==> src/rtl/load_merge_if.sv <==
// Request/response bundle between the memory read port, the load merge stage and writeback.
interface load_merge_if #(
   parameter int unsigned DATA_W = 32
);
   localparam int unsigned OFF_W = $clog2(DATA_W / 8);

   logic              in_valid;
   logic              in_ready;
   logic [2:0]        in_op;
   logic [OFF_W-1:0]  in_offset;
   logic [DATA_W-1:0] in_mem_data;
   logic [DATA_W-1:0] in_reg_data;
   logic [4:0]        in_dest;
   logic              out_valid;
   logic              out_ready;
   logic [DATA_W-1:0] out_data;
   logic [4:0]        out_dest;
   logic              out_err;

   modport master (
      output in_valid, in_op, in_offset, in_mem_data, in_reg_data, in_dest, out_ready,
      input  in_ready, out_valid, out_data, out_dest, out_err
   );

   modport slave (
      input  in_valid, in_op, in_offset, in_mem_data, in_reg_data, in_dest, out_ready,
      output in_ready, out_valid, out_data, out_dest, out_err
   );
endinterface

==> src/rtl/load_merge_unit.sv <==
// Registered load alignment/extension and LWL/LWR merge stage, 1-cycle latency, full throughput.
// Optional LOAD_MERGE_STATS_EN adds wrapping load/merge/error counters.
module load_merge_unit #(
   parameter int unsigned DATA_W     = 32,
   parameter bit          BIG_ENDIAN = 1'b1
) (
   input  logic        clk,
   input  logic        rst_n,
   load_merge_if.slave bus
`ifdef LOAD_MERGE_STATS_EN
   ,
   output logic [31:0] stat_loads,
   output logic [31:0] stat_merges,
   output logic [31:0] stat_errs
`endif
);
   localparam int unsigned B     = DATA_W / 8;
   localparam int unsigned OFF_W = $clog2(B);
   localparam int unsigned SH_W  = $clog2(DATA_W);

   typedef enum logic [2:0] {
      OP_LB  = 3'b000,
      OP_LBU = 3'b001,
      OP_LH  = 3'b010,
      OP_LHU = 3'b011,
      OP_LW  = 3'b100,
      OP_LWL = 3'b101,
      OP_LWR = 3'b110,
      OP_RSV = 3'b111
   } op_e;

   logic              out_valid_q;
   logic [DATA_W-1:0] out_data_q;
   logic [4:0]        out_dest_q;
   logic              out_err_q;

   logic              accept;
   logic [OFF_W-1:0]  k;
   logic [SH_W-1:0]   k_sh;
   logic [SH_W-1:0]   inv_sh;
   logic [SH_W-1:0]   hw_sh;
   logic [7:0]        byte_v;
   logic [15:0]       half_v;
   logic [DATA_W-1:0] ones;
   logic [DATA_W-1:0] res_data;
   logic              res_err;
   op_e               op;

   assign bus.in_ready  = !out_valid_q || bus.out_ready;
   assign accept        = bus.in_valid && bus.in_ready;
   assign bus.out_valid = out_valid_q;
   assign bus.out_data  = out_data_q;
   assign bus.out_dest  = out_dest_q;
   assign bus.out_err   = out_err_q;

   // Byte position k counts from the MSB; LE numbering mirrors the offset.
   always_comb begin
      op       = op_e'(bus.in_op);
      k        = BIG_ENDIAN ? bus.in_offset : ~bus.in_offset;
      k_sh     = {k, 3'b000};
      inv_sh   = {~k, 3'b000};
      hw_sh    = BIG_ENDIAN ? (inv_sh - SH_W'(8)) : inv_sh;
      byte_v   = 8'(bus.in_mem_data >> inv_sh);
      half_v   = 16'(bus.in_mem_data >> hw_sh);
      ones     = '1;
      res_data = '0;
      res_err  = 1'b0;
      case (op)
         OP_LB:  res_data = {{(DATA_W-8){byte_v[7]}}, byte_v};
         OP_LBU: res_data = {{(DATA_W-8){1'b0}}, byte_v};
         OP_LH, OP_LHU: begin
            if (bus.in_offset[0]) begin
               res_err = 1'b1;
            end else begin
               res_data = {{(DATA_W-16){half_v[15] && (op == OP_LH)}}, half_v};
            end
         end
         OP_LW: begin
            if (bus.in_offset != '0) begin
               res_err = 1'b1;
            end else begin
               res_data = bus.in_mem_data;
            end
         end
         OP_LWL: res_data = (bus.in_mem_data << k_sh) | (bus.in_reg_data & ~(ones << k_sh));
         OP_LWR: res_data = (bus.in_mem_data >> inv_sh) | (bus.in_reg_data & ~(ones >> inv_sh));
         default: begin
            res_data = bus.in_mem_data;
            res_err  = 1'b1;
         end
      endcase
   end

   // Output register: load on accept, clear valid on drain, data held otherwise.
   always_ff @(posedge clk or negedge rst_n) begin
      if (!rst_n) begin
         out_valid_q <= 1'b0;
         out_data_q  <= '0;
         out_dest_q  <= '0;
         out_err_q   <= 1'b0;
      end else if (accept) begin
         out_valid_q <= 1'b1;
         out_data_q  <= res_data;
         out_dest_q  <= bus.in_dest;
         out_err_q   <= res_err;
      end else if (bus.out_ready) begin
         out_valid_q <= 1'b0;
      end
   end

`ifdef LOAD_MERGE_STATS_EN
   always_ff @(posedge clk or negedge rst_n) begin
      if (!rst_n) begin
         stat_loads  <= '0;
         stat_merges <= '0;
         stat_errs   <= '0;
      end else if (accept) begin
         stat_loads <= stat_loads + 32'd1;
         if (op == OP_LWL || op == OP_LWR) begin
            stat_merges <= stat_merges + 32'd1;
         end
         if (res_err) begin
            stat_errs <= stat_errs + 32'd1;
         end
      end
   end
`endif
endmodule

==> src/flat_wrapper.sv <==
// flat-port wrapper written by rule: the top's interface ports become plain ports
module load_merge_unit_flat 
#(
   parameter int unsigned DATA_W     = 32,
   parameter bit          BIG_ENDIAN = 1'b1
)
  (clk, rst_n, bus_in_valid, bus_in_op, bus_in_offset, bus_in_mem_data, bus_in_reg_data, bus_in_dest, bus_out_ready, bus_in_ready, bus_out_valid, bus_out_data, bus_out_dest, bus_out_err);
  load_merge_if #(.DATA_W(DATA_W)) bus_i ();
  input  logic clk;
  input  logic rst_n;
  input wire logic [$bits(bus_i.in_valid)-1:0] bus_in_valid;
  input wire logic [$bits(bus_i.in_op)-1:0] bus_in_op;
  input wire logic [$bits(bus_i.in_offset)-1:0] bus_in_offset;
  input wire logic [$bits(bus_i.in_mem_data)-1:0] bus_in_mem_data;
  input wire logic [$bits(bus_i.in_reg_data)-1:0] bus_in_reg_data;
  input wire logic [$bits(bus_i.in_dest)-1:0] bus_in_dest;
  input wire logic [$bits(bus_i.out_ready)-1:0] bus_out_ready;
  output wire logic [$bits(bus_i.in_ready)-1:0] bus_in_ready;
  output wire logic [$bits(bus_i.out_valid)-1:0] bus_out_valid;
  output wire logic [$bits(bus_i.out_data)-1:0] bus_out_data;
  output wire logic [$bits(bus_i.out_dest)-1:0] bus_out_dest;
  output wire logic [$bits(bus_i.out_err)-1:0] bus_out_err;
  assign bus_i.in_valid = bus_in_valid;
  assign bus_i.in_op = bus_in_op;
  assign bus_i.in_offset = bus_in_offset;
  assign bus_i.in_mem_data = bus_in_mem_data;
  assign bus_i.in_reg_data = bus_in_reg_data;
  assign bus_i.in_dest = bus_in_dest;
  assign bus_i.out_ready = bus_out_ready;
  assign bus_in_ready = bus_i.in_ready;
  assign bus_out_valid = bus_i.out_valid;
  assign bus_out_data = bus_i.out_data;
  assign bus_out_dest = bus_i.out_dest;
  assign bus_out_err = bus_i.out_err;
  load_merge_unit #(.DATA_W(DATA_W), .BIG_ENDIAN(BIG_ENDIAN)) u_core (.clk(clk), .rst_n(rst_n), .bus(bus_i));
endmodule
==> config.mk <==
export PLATFORM = ihp-sg13g2
export DESIGN_NAME = load_merge_unit_flat
export DESIGN_NICKNAME = d
export VERILOG_FILES = /design/src/rtl/load_merge_if.sv /design/src/rtl/load_merge_unit.sv /design/src/flat_wrapper.sv
export SDC_FILE = /design/constraint.sdc
export NUM_CORES = 1
export LEC_CHECK = 0
export ABC_AREA = 1
export BUFFER_PORTS_ARGS = -buffer_cell sg13g2_buf_2
export CAP_MARGIN = 20
export CORE_MARGIN = 22
export CORE_UTILIZATION = 60
export DETAILED_ROUTE_END_ITERATION = 10
export PLACE_DENSITY_LB_ADDON = 0.05
export SYNTH_ARGS = -nofsm -noshare
export SYNTH_HDL_FRONTEND = slang
export SYNTH_SLANG_ARGS = --single-unit
==> constraint.sdc <==
create_clock -name clk -period 2 [get_ports clk]
set_input_delay 0.2 -clock clk [delete_from_list [all_inputs] [get_ports clk]]
set_output_delay 0.2 -clock clk [all_outputs]
set_load 0.01 [all_outputs]
-- Yosys cells after proc, flatten, opt, wreduce, memory -nomap -nowiden
Index checks and enable logic that the tools add are counted.
- flip-flop bits (word level): 39
- bits of input ports: 78
- output and inout port bits: 40
- word-level logic and storage cells: 40
- add/subtract/negate cells: 1
- equality and inequality tests: 6
- shift operators: 5
- mux-type cells: 8
- bitwise logic cells: 7
- reductions and logical operators: 9
- operator list (cell ; count):
    case mux 32 bit (6 select lines) ; 1
    AND 32 bit ; 2
    2-to-1 mux 32 bit ; 2
    inverter 32 bit ; 2
    bitwise OR 32 bit ; 2
    left shift 32 x 5 -> 32 bit ; 1
    left shift 32 x 5 -> 32 bit, first input constant ; 1
    >> shifter 32 x 5 -> 16 bit ; 1
    >> shifter 32 x 5 -> 32 bit ; 1
    >> shifter 32 x 5 -> 32 bit, first input constant ; 1
    equality test 3 bit, second input constant ; 3
    equality test 3 x 2 -> 1 bit, second input constant ; 2
    subtractor 5 x 4 -> 5 bit, second input constant ; 1
    2-to-1 mux 1 bit ; 4
    nonzero test 2 bit ; 2
    OR reduction 4 bit ; 1
    equality test 3 x 1 -> 1 bit, second input constant ; 1
    zero test 3 bit ; 1
    case mux 1 bit (3 select lines) ; 1
    logical AND 1 bit ; 2
    inverter 2 bit ; 1
    OR reduction 2 bit ; 1
    zero test 1 bit ; 1
    logical OR 1 bit ; 1

-- Longest topological paths before layout
Gate-level depths: netlist (run 1).
- depth in word-level cells: 6
- depth in mapped cells: 11
- depth with buffers taken out: 9

-- Least setup slack after synthesis (run 1)
OpenSTA, ideal clock, no wires.
- kind: input-to-reg
- from: in bus_in_offset[1]
- to: reg u_core.out_data_q[17] (netlist: u_core.bus.out_data[17])
- setup time: 121 ps
- arrival time: 938 ps
- required time: 1879 ps
- path slack: 941 ps
- cell stages on the path: 8
- buffers on the path: 2
- cells stage by stage: buf_8 -> nor2_2 -> nand3_1 -> nand2_2 -> buf_8 -> nand2_2 -> nor2b_1 -> a21oi_2
- word-level cells in the longest chain between the ends: 6
- elaborated cells on any way between the ends: 18
- classes of those cells: add/sub (1); shift (5); mux (3); bitwise (7); reduce/logical (2)
- ends and longest elaborated chain (what ; line ; text):
    from (decl) ; flat_wrapper.sv:13 ; input wire logic [$bits(bus_i.in_offset)-1:0] bus_in_offset;
    inverter 2 bit ; n/a ;
    subtractor 5 x 4 -> 5 bit or >> shifter 32 x 5 -> 32 bit (tied branches) ; load_merge_unit.sv:62, load_merge_unit.sv:86 ;
    >> shifter 32 x 5 -> 16 bit or inverter 32 bit (tied branches) ; load_merge_unit.sv:64, load_merge_unit.sv:86 ;
    logical AND 1 bit or AND 32 bit (tied branches) ; load_merge_unit.sv:75, load_merge_unit.sv:86 ;
    2-to-1 mux 32 bit or bitwise OR 32 bit (tied branches) ; load_merge_unit.sv:72, load_merge_unit.sv:86 ;
    case mux 32 bit (6 select lines) (*) ; load_merge_unit.sv:68 ; case (op)
    to (signal assigned) ; load_merge_unit.sv:103 ; out_data_q <= res_data;
    to (decl) ; load_merge_unit.sv:33 ; logic [DATA_W-1:0] out_data_q;
Mark *: on every way between the ends. The rest lies on a longest branch, timed or not.
A chain may end at the register's enable or synchronous reset.

-- Worst setup path in the final report (run 1)
- from: in bus_in_op[1]
- to: reg u_core.out_data_q[22] (netlist: u_core.bus.out_data[22])
- word-level cells in the longest chain between the ends: 4
- elaborated cells on any way between the ends: 11
- classes of those cells: eq/ne (6); mux (2); reduce/logical (3)
- ends and longest elaborated chain (what ; line ; text):
    from (decl) ; flat_wrapper.sv:12 ; input wire logic [$bits(bus_i.in_op)-1:0] bus_in_op;
    equality test 3 x 2 -> 1 bit ; load_merge_unit.sv:68, load_merge_unit.sv:75 ;
    logical AND 1 bit ; load_merge_unit.sv:75 ; res_data = {{(DATA_W-16){half_v[15] && (op == OP_LH)}}, half_v};
    2-to-1 mux 32 bit ; load_merge_unit.sv:72 ; if (bus.in_offset[0]) begin
    case mux 32 bit (6 select lines) (*) ; load_merge_unit.sv:68 ;
Marks and branches as above.

==> results.yml, run 1 <==
timing:
  fmax_ghz: 0.757
  rsz0062_at_grt: "no"
  period_minus_slack_ns: 1.32
  tightestPinTransition_ns: 0.383
  slew_headroom_pct: 84.7
  setup_tns_ns: 0
  finalCritPeriodShare_pct: 66.1
  setup_violations: 0
  finalClockSkew_ns: 0.00950
  layout_setup_ws_ns: 0.678
  finalHoldViolCount: 0
  drv_fanout: 0
  slew_violations: 0
place:
  dpl_cell_area_um2: 8110
  dp_slack_ns: 0.499
  place_congestion: 0.552
  place_inst: 801
  dp_hpwl_um: 16400
  numPortBuffers: 117
worst_setup_path:
  required_ns: 2.10
  crit_type: "input port to flop"
  startpoint_type: "input port"
  arrival_ns: 1.42
  cp-end-kind: "flop"
  r2r_setup_slack_ns: 0.76
  worst_r2r_path_depth: 8
  worstPathMaxFanout: 7
synthesis:
  yosysTopAreaCell: "nand2_1"
  netlist.area_leader.share_pct: 32.0
  syn_nets: 744
  ys_seq_elements: 39
  syn-cell-area_um2: 7020
  synthFlopType: "dfrbpq_1"
  postSynthCellCount: 666
  synth_warnings: 1
  avgSynthCellArea_um2: 10.5
  synth_common_cells: "nand2_1 (310), nor2_1 (80), nand3_1 (78)"
  synthTopCellsByArea: "nand2_1 (32%), dfrbpq_1 (27%), nand3_1 (10%), nor2_1 (8.3%), a21oi_1 (4.4%)"
  yosysSeqAreaShare_pct: 27.2
  synth.distinct_cells: 24
  synth.most_common_cell: "nand2_1"
clock_tree:
  numCtsBuffers: 9
  clock-sinks: 39
  postCtsSetupBuffers: 0
  cts_hold_buf: 0
  clk_pin_slew_ns: 0.05
  worstSkewPairLatency_ns: 0.23
  ctsResizeCount: 0
  clockRootBuffer: "buf_4"
  cts_buffer_depth: 2
  cts_tree: "built"
  htreeDepth: 3
outcome:
  run_status: "finished, final reports clean"
route:
  wl_metal3_um: 9000
  wl_metal4_um: 1450
  dr.pass1.iters: 5
  drc_errors: 0
  wl_per_cell_um: 24.9
  ant_nets: 0
  via_per_inst: 6.00
  first_iter_violations: 403
  wirelength_um: 20200
  vias: 4862
  wirelength_metal2_um: 9710
cells_and_area:
  fin_nets: 890
  area.growth.synth_to_final_pct: 17.5
  diodes: 0
  fillers: 650
  layout-drive-gt1-share_pct: 20.2
  final_area_um2: 8250
  instances_no_fill: 811
  utilization_pct: 72.2
die:
  core_um2: 11400
  start_util_pct: 61.4
  tap_cells: 0
  io_pins: 118
  dieArea_um2: 23200
  die_y_um: 152
  die_x_um: 152
  fp-row-count: 28
min_path:
  hold_path_depth: 2
  hold_path.class: "input port to flop"
power_and_ir_drop:
  power_density_nw_per_um2: 270
  switching_share_pct: 27.5
  p_int_uw: 1610
  p_seq_share_pct: 55.8
  p_clk_share_pct: 16.7
  p_sw_uw: 611
  ir_worst_vdd_uv: 3820
  combPwrFrac_pct: 27.5
  power_leakage_uw: 0.231
run:
  cap_violations: 0
global_routing:
  antenna_found_initial: 0
  grt_util_all_layers_pct: 11.6
  grt_overflow: 0
  grt_pass1_vias: 4622
  grt_max_degree: 9
  grt_pass1_wl_um: 30800
## placed cells by master, fill, tap and decap left out, drive strengths merged
cell | synthesis | final
nand3b | 2 | 2
o21ai | 9 | 9
inv | 26 | 27
nor2 | 85 | 85
nand2b | 5 | 5
xor2 | 1 | 1
a221oi | 1 | 1
nor3 | 7 | 7
mux2 | 5 | 5
nand2 | 323 | 323
dfrbpq | 39 | 39
nor2b | 4 | 4
a21oi | 42 | 42
nand3 | 78 | 78
buf | 39 | 183
## critical path: stages
cell	delay, ns
buf_2	0.08
inv_1	0.06
nand2_1	0.10
nor2_1	0.28
buf_2	0.21
buf_1	0.16
nand2_1	0.08
nand2_1	0.04
nand2_1	0.05
nand2_1	0.05
nor3_2	0.05
nor2_1	0.07
## through the flow
step           hold slack (ns)  total power [uW]
3_5_place_dp             0.286              1860
4_1_cts                  0.152              2230
6_report                 0.161              2220
2_1_floorplan            0.291              1580
5_1_grt                  0.140              2330
3_3_place_gp             0.279              1850
## layer usage
layer | track usage (%) | up-vias | share of wire [%]
Metal1 | - | 2421 | -
Metal2 | 30.0 | 2197 | 48
Metal3 | 17.6 | 235 | 45
Metal4 | 0.217 | 9 | 7.2
Metal5 | 0 | - | 0.13
## flip-flops by register name (all words and copies together) (netlist names)
name	flops
u_core.bus.out_err	1
u_core.bus.out_dest	5
u_core.bus.out_data	32
u_core.bus.out_valid	1
## area by class of cell
| type | count | area, um2 | area share [%] |
|---|---|---|---|
| clock buffers | 9 | 131 | 1.58 |
| clock inverters | 1 | 5.44 | 0.0660 |
| inverters | 26 | 156 | 1.89 |
| multi-input cells | 562 | 4570 | 55.4 |
| flip-flops and latches | 39 | 1910 | 23.2 |
| repair buffers | 174 | 1480 | 17.9 |
## worst paths after layout
| path | to | start |
|---|---|---|
| max in group asynchronous | u_core.bus.out_data[7] | rst_n |
| min in group asynchronous | u_core.bus.out_data[16] | rst_n |
| worst max-delay path | u_core.bus.out_data[22] | bus_in_op[1] |
| worst max register to register | u_core.bus.out_err | u_core.bus.out_valid |
| worst min register to register | u_core.bus.out_err | u_core.bus.out_err |
| worst min-delay path | u_core.bus.out_dest[4] | bus_in_dest[4] |
## kinds of logic (layout without fill, tap and decap cells)
group	Yosys count	after routing	share of synthesized area, %
and+or+nand+nor	504	504	56.1
buffers and inverters	65	210	7.73
AOI/OAI and AO/OA	52	52	7.42
DFF	39	39	27.2
muxes	5	5	1.29
xor gates and xnor gates	1	1	0.207
## power by group through the flow
stage               registers [uW]  logic, uW  clock network [uW]
finish                        1240        611                 371
global route                  1250        671                 404
CTS                           1240        609                 374
detailed placement            1250        607                   0
global placement              1250        597                   0
floorplan                     1270        304                   0
No activity file was read; power rests on OpenSTA's default activity.
==> inputs of run 2 (changes only) <==
--- a/config.mk
+++ b/config.mk
@@ -5,11 +5,11 @@
 export SDC_FILE = /design/constraint.sdc
 export NUM_CORES = 1
 export LEC_CHECK = 0
-export ABC_AREA = 1
+export ABC_AREA = 0
 export BUFFER_PORTS_ARGS = -buffer_cell sg13g2_buf_2
 export CAP_MARGIN = 20
 export CORE_MARGIN = 22
-export CORE_UTILIZATION = 60
+export CORE_UTILIZATION = 54
 export DETAILED_ROUTE_END_ITERATION = 10
 export PLACE_DENSITY_LB_ADDON = 0.05
 export SYNTH_ARGS = -nofsm -noshare
==> constraint.sdc (replaced) <==
create_clock -name clk -period 1.3 [get_ports clk]
set_input_delay 0.13 -clock clk [delete_from_list [all_inputs] [get_ports clk]]
set_output_delay 0.13 -clock clk [all_outputs]
set_load 0.01 [all_outputs]
==> run 2 against run 1 <==
Net effect:
- via count decreased by 20%
- synthesized area shrank 14%
- synthesized cell count shrank 35%
- setup slack worse by 0.54 ns
- critical path depth fell by 2
- die area is 3.2% lower
- non-clock buffer count up 21
- largest power group unchanged
==> results.yml, run 2 <==
outcome:
  run_status: "finished, final reports clean"
power_and_ir_drop:
  combPwrFrac_pct: 27.1
  p_int_uw: 2500
  p_sw_uw: 832
  p_clk_share_pct: 16.5
  ir_worst_vdd_uv: 5480
  switching_share_pct: 25.0
  power_leakage_uw: 0.245
  power_density_nw_per_um2: 441
  p_seq_share_pct: 56.4
min_path:
  hold_path.class: "input port to flop"
  hold_path_depth: 2
  whs_endpoint: "u_core.bus.out_valid"
  hp-start: "bus_in_valid"
global_routing:
  grt_overflow: 0
  grt_pass1_wl_um: 26600
  grt_util_all_layers_pct: 10.8
  grt_max_degree: 9
  antenna_found_initial: 0
  grt_pass1_vias: 3844
timing:
  finalCritPeriodShare_pct: 89.6
  tightestPinTransition_ns: 0.241
  layout_setup_ws_ns: 0.136
  period_minus_slack_ns: 1.16
  finalClockSkew_ns: 0.00890
  drv_fanout: 0
  setup_violations: 0
  slew_headroom_pct: 90.4
  finalHoldViolCount: 0
  fmax_ghz: 0.859
  rsz0062_at_grt: "no"
  slew_violations: 0
route:
  drc_errors: 0
  ant_nets: 0
  wirelength_metal2_um: 9360
  wirelength_um: 18200
  dr.pass1.iters: 5
  wl_metal3_um: 7480
  wl_metal4_um: 1260
  first_iter_violations: 279
  wl_per_cell_um: 30.3
  via_per_inst: 6.52
  vias: 3913
cells_and_area:
  largest_reg_flops: 32
  area.growth.synth_to_final_pct: 25.1
  mostFrequentLayoutCells: "buf_2 (132), buf_1 (54), a22oi_1 (49)"
  fin_nets: 679
  final_common_cell: "buf_2"
  fillers: 575
  layout-drive-gt1-share_pct: 26.0
  diodes: 0
  utilization_pct: 70.1
synthesis:
  synthFlopType: "dfrbpq_1"
  syn_nets: 513
  synth_common_cells: "a22oi_1 (49), mux2_1 (47), inv_1 (42)"
  ys_seq_elements: 39
  avgSynthCellArea_um2: 13.9
  yosysTopAreaCell: "dfrbpq_1"
  syn-cell-area_um2: 6040
  yosysSeqAreaShare_pct: 31.7
  netlist.area_leader.share_pct: 31.7
  postSynthCellCount: 435
  synthTopCellsByArea: "dfrbpq_1 (32%), mux2_1 (14%), a22oi_1 (8.8%), nand3_1 (5.3%), a221oi_1 (4.8%)"
  synth.most_common_cell: "a22oi_1"
  synth.distinct_cells: 26
  synth_warnings: 1
clock_tree:
  cts_hold_buf: 0
  worstSkewPairLatency_ns: 0.23
  cts_buffer_depth: 2
  cts_tree: "built"
  postCtsSetupBuffers: 0
  clk_pin_slew_ns: 0.05
  numCtsBuffers: 9
  ctsResizeCount: 0
  clockRootBuffer: "buf_4"
  htreeDepth: 3
  clock-sinks: 39
place:
  place_congestion: 0.533
  numPortBuffers: 117
  dp_slack_ns: -0.0882
  dp_hpwl_um: 15100
worst_setup_path:
  required_ns: 1.41
  crit_type: "input port to flop"
  cp-end-kind: "flop"
  crit_family: "buffers and inverters"
  cpMaxStageDelayCell: "mux2_1"
  startpoint_type: "input port"
  critical_path_cell_count: 10
  arrival_ns: 1.28
  worstPathMaxFanout: 8
  r2r-end: "u_core.bus.out_data[8]"
  r2r_setup_slack_ns: 0.19
  slowest_delay_ns: 0.18
  crit_buf_inv: 5
  cp_cell_sequence: "buf_2 -> buf_8 -> buf_4 -> buf_1 -> buf_1 -> mux2_1 -> nand2b_1 -> nand3_1 -> a22oi_1 -> a22oi_1"
  worst_r2r_path_depth: 6
  critPathLaunch: "bus_in_offset[0]"
  reg2reg_from: "u_core.bus.out_valid"
die:
  fp-row-count: 27
  core_um2: 10800
  die_x_um: 150
  start_util_pct: 56.0
  die_y_um: 150
  io_pins: 118
  dieArea_um2: 22400
  tap_cells: 0
run:
  cap_violations: 0
[run 2: changes by cell type after synthesis, sizes merged, moves of 3 or more]
cell / change
nand2b: +20
a21o: +14
nand2: -298
nor2b: -3
and2: +26
a221oi: +19
mux2: +42
nor3: -6
a21oi: -15
a22oi: +49
nand3: -43
nor2: -78
inv: +18
o21ai: +20
[run 2: cell type report]
cell class	count	area, um2	area share, %
multi-input combinational	312	3480	46.1
clock inverter	1	5.44	0.0721
sequential	39	1910	25.3
inverter	44	243	3.22
timing repair buffer	195	1780	23.6
clock buffer	9	131	1.73
[run 2: worst max-delay path by stage]
stage,endpoint,slack (ns)
floorplan,u_core.bus.out_data[24],0.21
global placement,u_core.bus.out_data[13],0.05
detailed placement,u_core.bus.out_data[17],-0.09
CTS,u_core.bus.out_data[17],0.16
global route,u_core.bus.out_data[18],0.09
finish,u_core.bus.out_data[17],0.14
[run 2: per-layer routing]
metal   vias up  share of wire, %  GRT usage, %
Metal1     1919                 -             -
Metal2     1774                52          28.5
Metal3      214                41          15.6
Metal4        6               7.0         0.696
Metal5        -              0.29             0
[run 2: worst register-to-register path, stage by stage, from the launching register on]
cell      delay, ns
dfrbpq_1       0.19
nand2b_1       0.10
nand2_1        0.11
buf_2          0.17
buf_1          0.16
buf_1          0.16
a22oi_1        0.09
[run 2: per-stage QoR]
step | instances | power, uW | TNS, ns | instance area, um2 | hold WS [ns]
4_1_cts | 600 | 3340 | 0 | 7550 | 0.0656
6_report | 600 | 3330 | 0 | 7550 | 0.0698
5_1_grt | 600 | 3470 | 0 | 7550 | 0.0635
3_5_place_dp | 590 | 2800 | -0.239 | 7420 | 0.283
3_3_place_gp | 589 | 2780 | 0 | 7410 | 0.276
2_1_floorplan | 435 | 2360 | 0 | 6040 | 0.227
[run 2: kinds of logic (layout without fill, tap and decap cells)]
logic type / Yosys count / in the layout / share of synthesized area [%]
compound gates: 139 / 139 / 25.1
buf+inv: 84 / 249 / 10.7
flops: 39 / 39 / 31.7
mux: 47 / 47 / 14.1
simple gates: 126 / 126 / 18.4
[run 2: power by group through the flow]
stage / sequential (uW) / clock [uW] / combinational, uW
after floorplan: 1930 / 0 / 430
after global placement: 1890 / 0 / 883
after detailed placement: 1900 / 0 / 897
after CTS: 1880 / 561 / 902
after global routing: 1890 / 599 / 977
final: 1880 / 551 / 903
==> inputs of run 3 (changes only) <==
--- a/config.mk
+++ b/config.mk
@@ -9,7 +9,8 @@
 export BUFFER_PORTS_ARGS = -buffer_cell sg13g2_buf_2
 export CAP_MARGIN = 20
 export CORE_MARGIN = 22
-export CORE_UTILIZATION = 54
+export CORE_UTILIZATION = 55
+export CTS_BUF_LIST = sg13g2_buf_8
 export DETAILED_ROUTE_END_ITERATION = 10
 export PLACE_DENSITY_LB_ADDON = 0.05
 export SYNTH_ARGS = -nofsm -noshare
==> run 3 against run 2 <==
Net effect:
- critical endpoint is now u_core.bus.out_data[26]
- critical path depth down 2
- maximum frequency up 0.32%
- worst hold slack better by 0.061 ns
- non-clock buffer count down 2
- cell area down 0.41%
- setup slack better by 0.0037 ns
- clock skew down 0.0051 ns
- cell count down 0.33%
- sequential cell count unchanged
- largest cell class unchanged
- clock power up 56%
- combinational power down 2.7%
- largest power group unchanged
- wire length down 2.5%
- highest routed layer is now Metal4
==> results.yml, run 3 (synthesized netlist as in run 2, its figures left out) <==
min_path:
  hp-start: "bus_in_valid"
  hold_path_depth: 2
  hold_path.class: "input port to flop"
  whs_endpoint: "u_core.bus.out_valid"
cells_and_area:
  area.growth.synth_to_final_pct: 24.6
  fin_nets: 677
  layout-drive-gt1-share_pct: 24.2
  utilization_pct: 70.4
  mostFrequentLayoutCells: "buf_2 (127), buf_1 (63), a22oi_1 (49)"
  final_common_cell: "buf_2"
  diodes: 0
  largest_reg_flops: 32
clock_tree:
  clock-sinks: 39
  worstSkewPairLatency_ns: 0.18
  clockRootBuffer: "buf_8"
  postCtsSetupBuffers: 0
  cts_buffer_depth: 2
  clk_pin_slew_ns: 0.03
  ctsResizeCount: 0
  htreeDepth: 3
  cts_tree: "built"
  numCtsBuffers: 9
  cts_hold_buf: 0
global_routing:
  grt_pass1_wl_um: 26500
  antenna_found_initial: 0
  grt_pass1_vias: 3910
  grt_overflow: 0
  grt_util_all_layers_pct: 10.8
  grt_max_degree: 9
route:
  wirelength_um: 17700
  wl_metal4_um: 1200
  via_per_inst: 6.45
  first_iter_violations: 292
  vias: 3858
  wirelength_metal2_um: 8980
  wl_per_cell_um: 29.6
  drc_errors: 0
  ant_nets: 0
  wl_metal3_um: 7520
  dr.pass1.iters: 5
place:
  dp_slack_ns: -0.0117
  numPortBuffers: 117
  dp_hpwl_um: 14700
  place_congestion: 0.551
worst_setup_path:
  worst_r2r_path_depth: 5
  r2r_setup_slack_ns: 0.20
  crit_type: "input port to flop"
  cp-end-kind: "flop"
  slowest_delay_ns: 0.23
  worstPathMaxFanout: 8
  crit_family: "buffers and inverters"
  cpMaxStageDelayCell: "mux2_1"
  startpoint_type: "input port"
  cp_cell_sequence: "buf_2 -> buf_1 -> buf_1 -> mux2_1 -> mux2_1 -> and2_1 -> a221oi_1 -> a22oi_1"
  crit_buf_inv: 3
  reg2reg_from: "u_core.bus.out_valid"
  r2r-end: "u_core.bus.out_data[21]"
  required_ns: 1.35
  arrival_ns: 1.21
timing:
  tightestPinTransition_ns: 0.351
  rsz0062_at_grt: "no"
  fmax_ghz: 0.862
  slew_violations: 0
  period_minus_slack_ns: 1.16
  finalClockSkew_ns: 0.00378
  layout_setup_ws_ns: 0.139
  slew_headroom_pct: 86.0
  finalCritPeriodShare_pct: 89.3
  setup_tns_ns: 0
  drv_fanout: 0
  finalHoldViolCount: 0
  setup_violations: 0
die:
  core_um2: 10700
  die_x_um: 149
  tap_cells: 0
  fp-row-count: 27
  io_pins: 118
  start_util_pct: 56.5
  die_y_um: 149
  dieArea_um2: 22100
power_and_ir_drop:
  power_leakage_uw: 0.241
  power_density_nw_per_um2: 482
  ir_worst_vdd_uv: 10400
outcome:
  run_status: "finished, final reports clean"
run:
  cap_violations: 0
==> run 3: worst max-delay path by stage <==
stage / start / end / slack (ns) / cells past startpoint
global placement: bus_in_op[2] / u_core.bus.out_data[28] / 0.02 / 5
global route: u_core.bus.out_valid / u_core.bus.out_data[21] / 0.09 / 5
CTS: bus_in_offset[0] / u_core.bus.out_data[26] / 0.17 / 8
detailed placement: bus_in_offset[0] / u_core.bus.out_data[26] / -0.01 / 8
floorplan: bus_in_offset[0] / u_core.bus.out_data[24] / 0.21 / 8
finish: bus_in_offset[0] / u_core.bus.out_data[26] / 0.14 / 8
==> run 3: per-layer routing <==
metal   vias to the layer above  track usage (%)  part of all wire, %
Metal5                        -                0                    0
Metal4                        0             1.10                  6.8
Metal3                      206             16.1                   42
Metal2                     1740             27.5                   51
Metal1                     1912                -                    -
==> run 3: cell type report <==
cell class              instances  area, um2
flip-flops and latches         39       1910
repair buffers                193       1670
multi-input cells             312       3480
clock inverters                 1       5.44
inverters                      44        243
clock buffers                   9        212
fillers                       560       3160
==> run 3: where the power goes <==
part           switching, uW  internal [uW]  total, uW
clock                    351            510        862
combinational            468            411        879
sequential              61.7           1830       1890
==> run 3: per-stage QoR <==
step,hold WS (ns),total power (uW),instance area (um2),std cells
floorplan,0.227,2360,6040,435
global placement,0.281,2760,7300,588
detailed placement,0.284,2780,7300,588
CTS,0.121,3640,7520,598
global route,0.132,3780,7520,598
finish,0.131,3630,7520,598
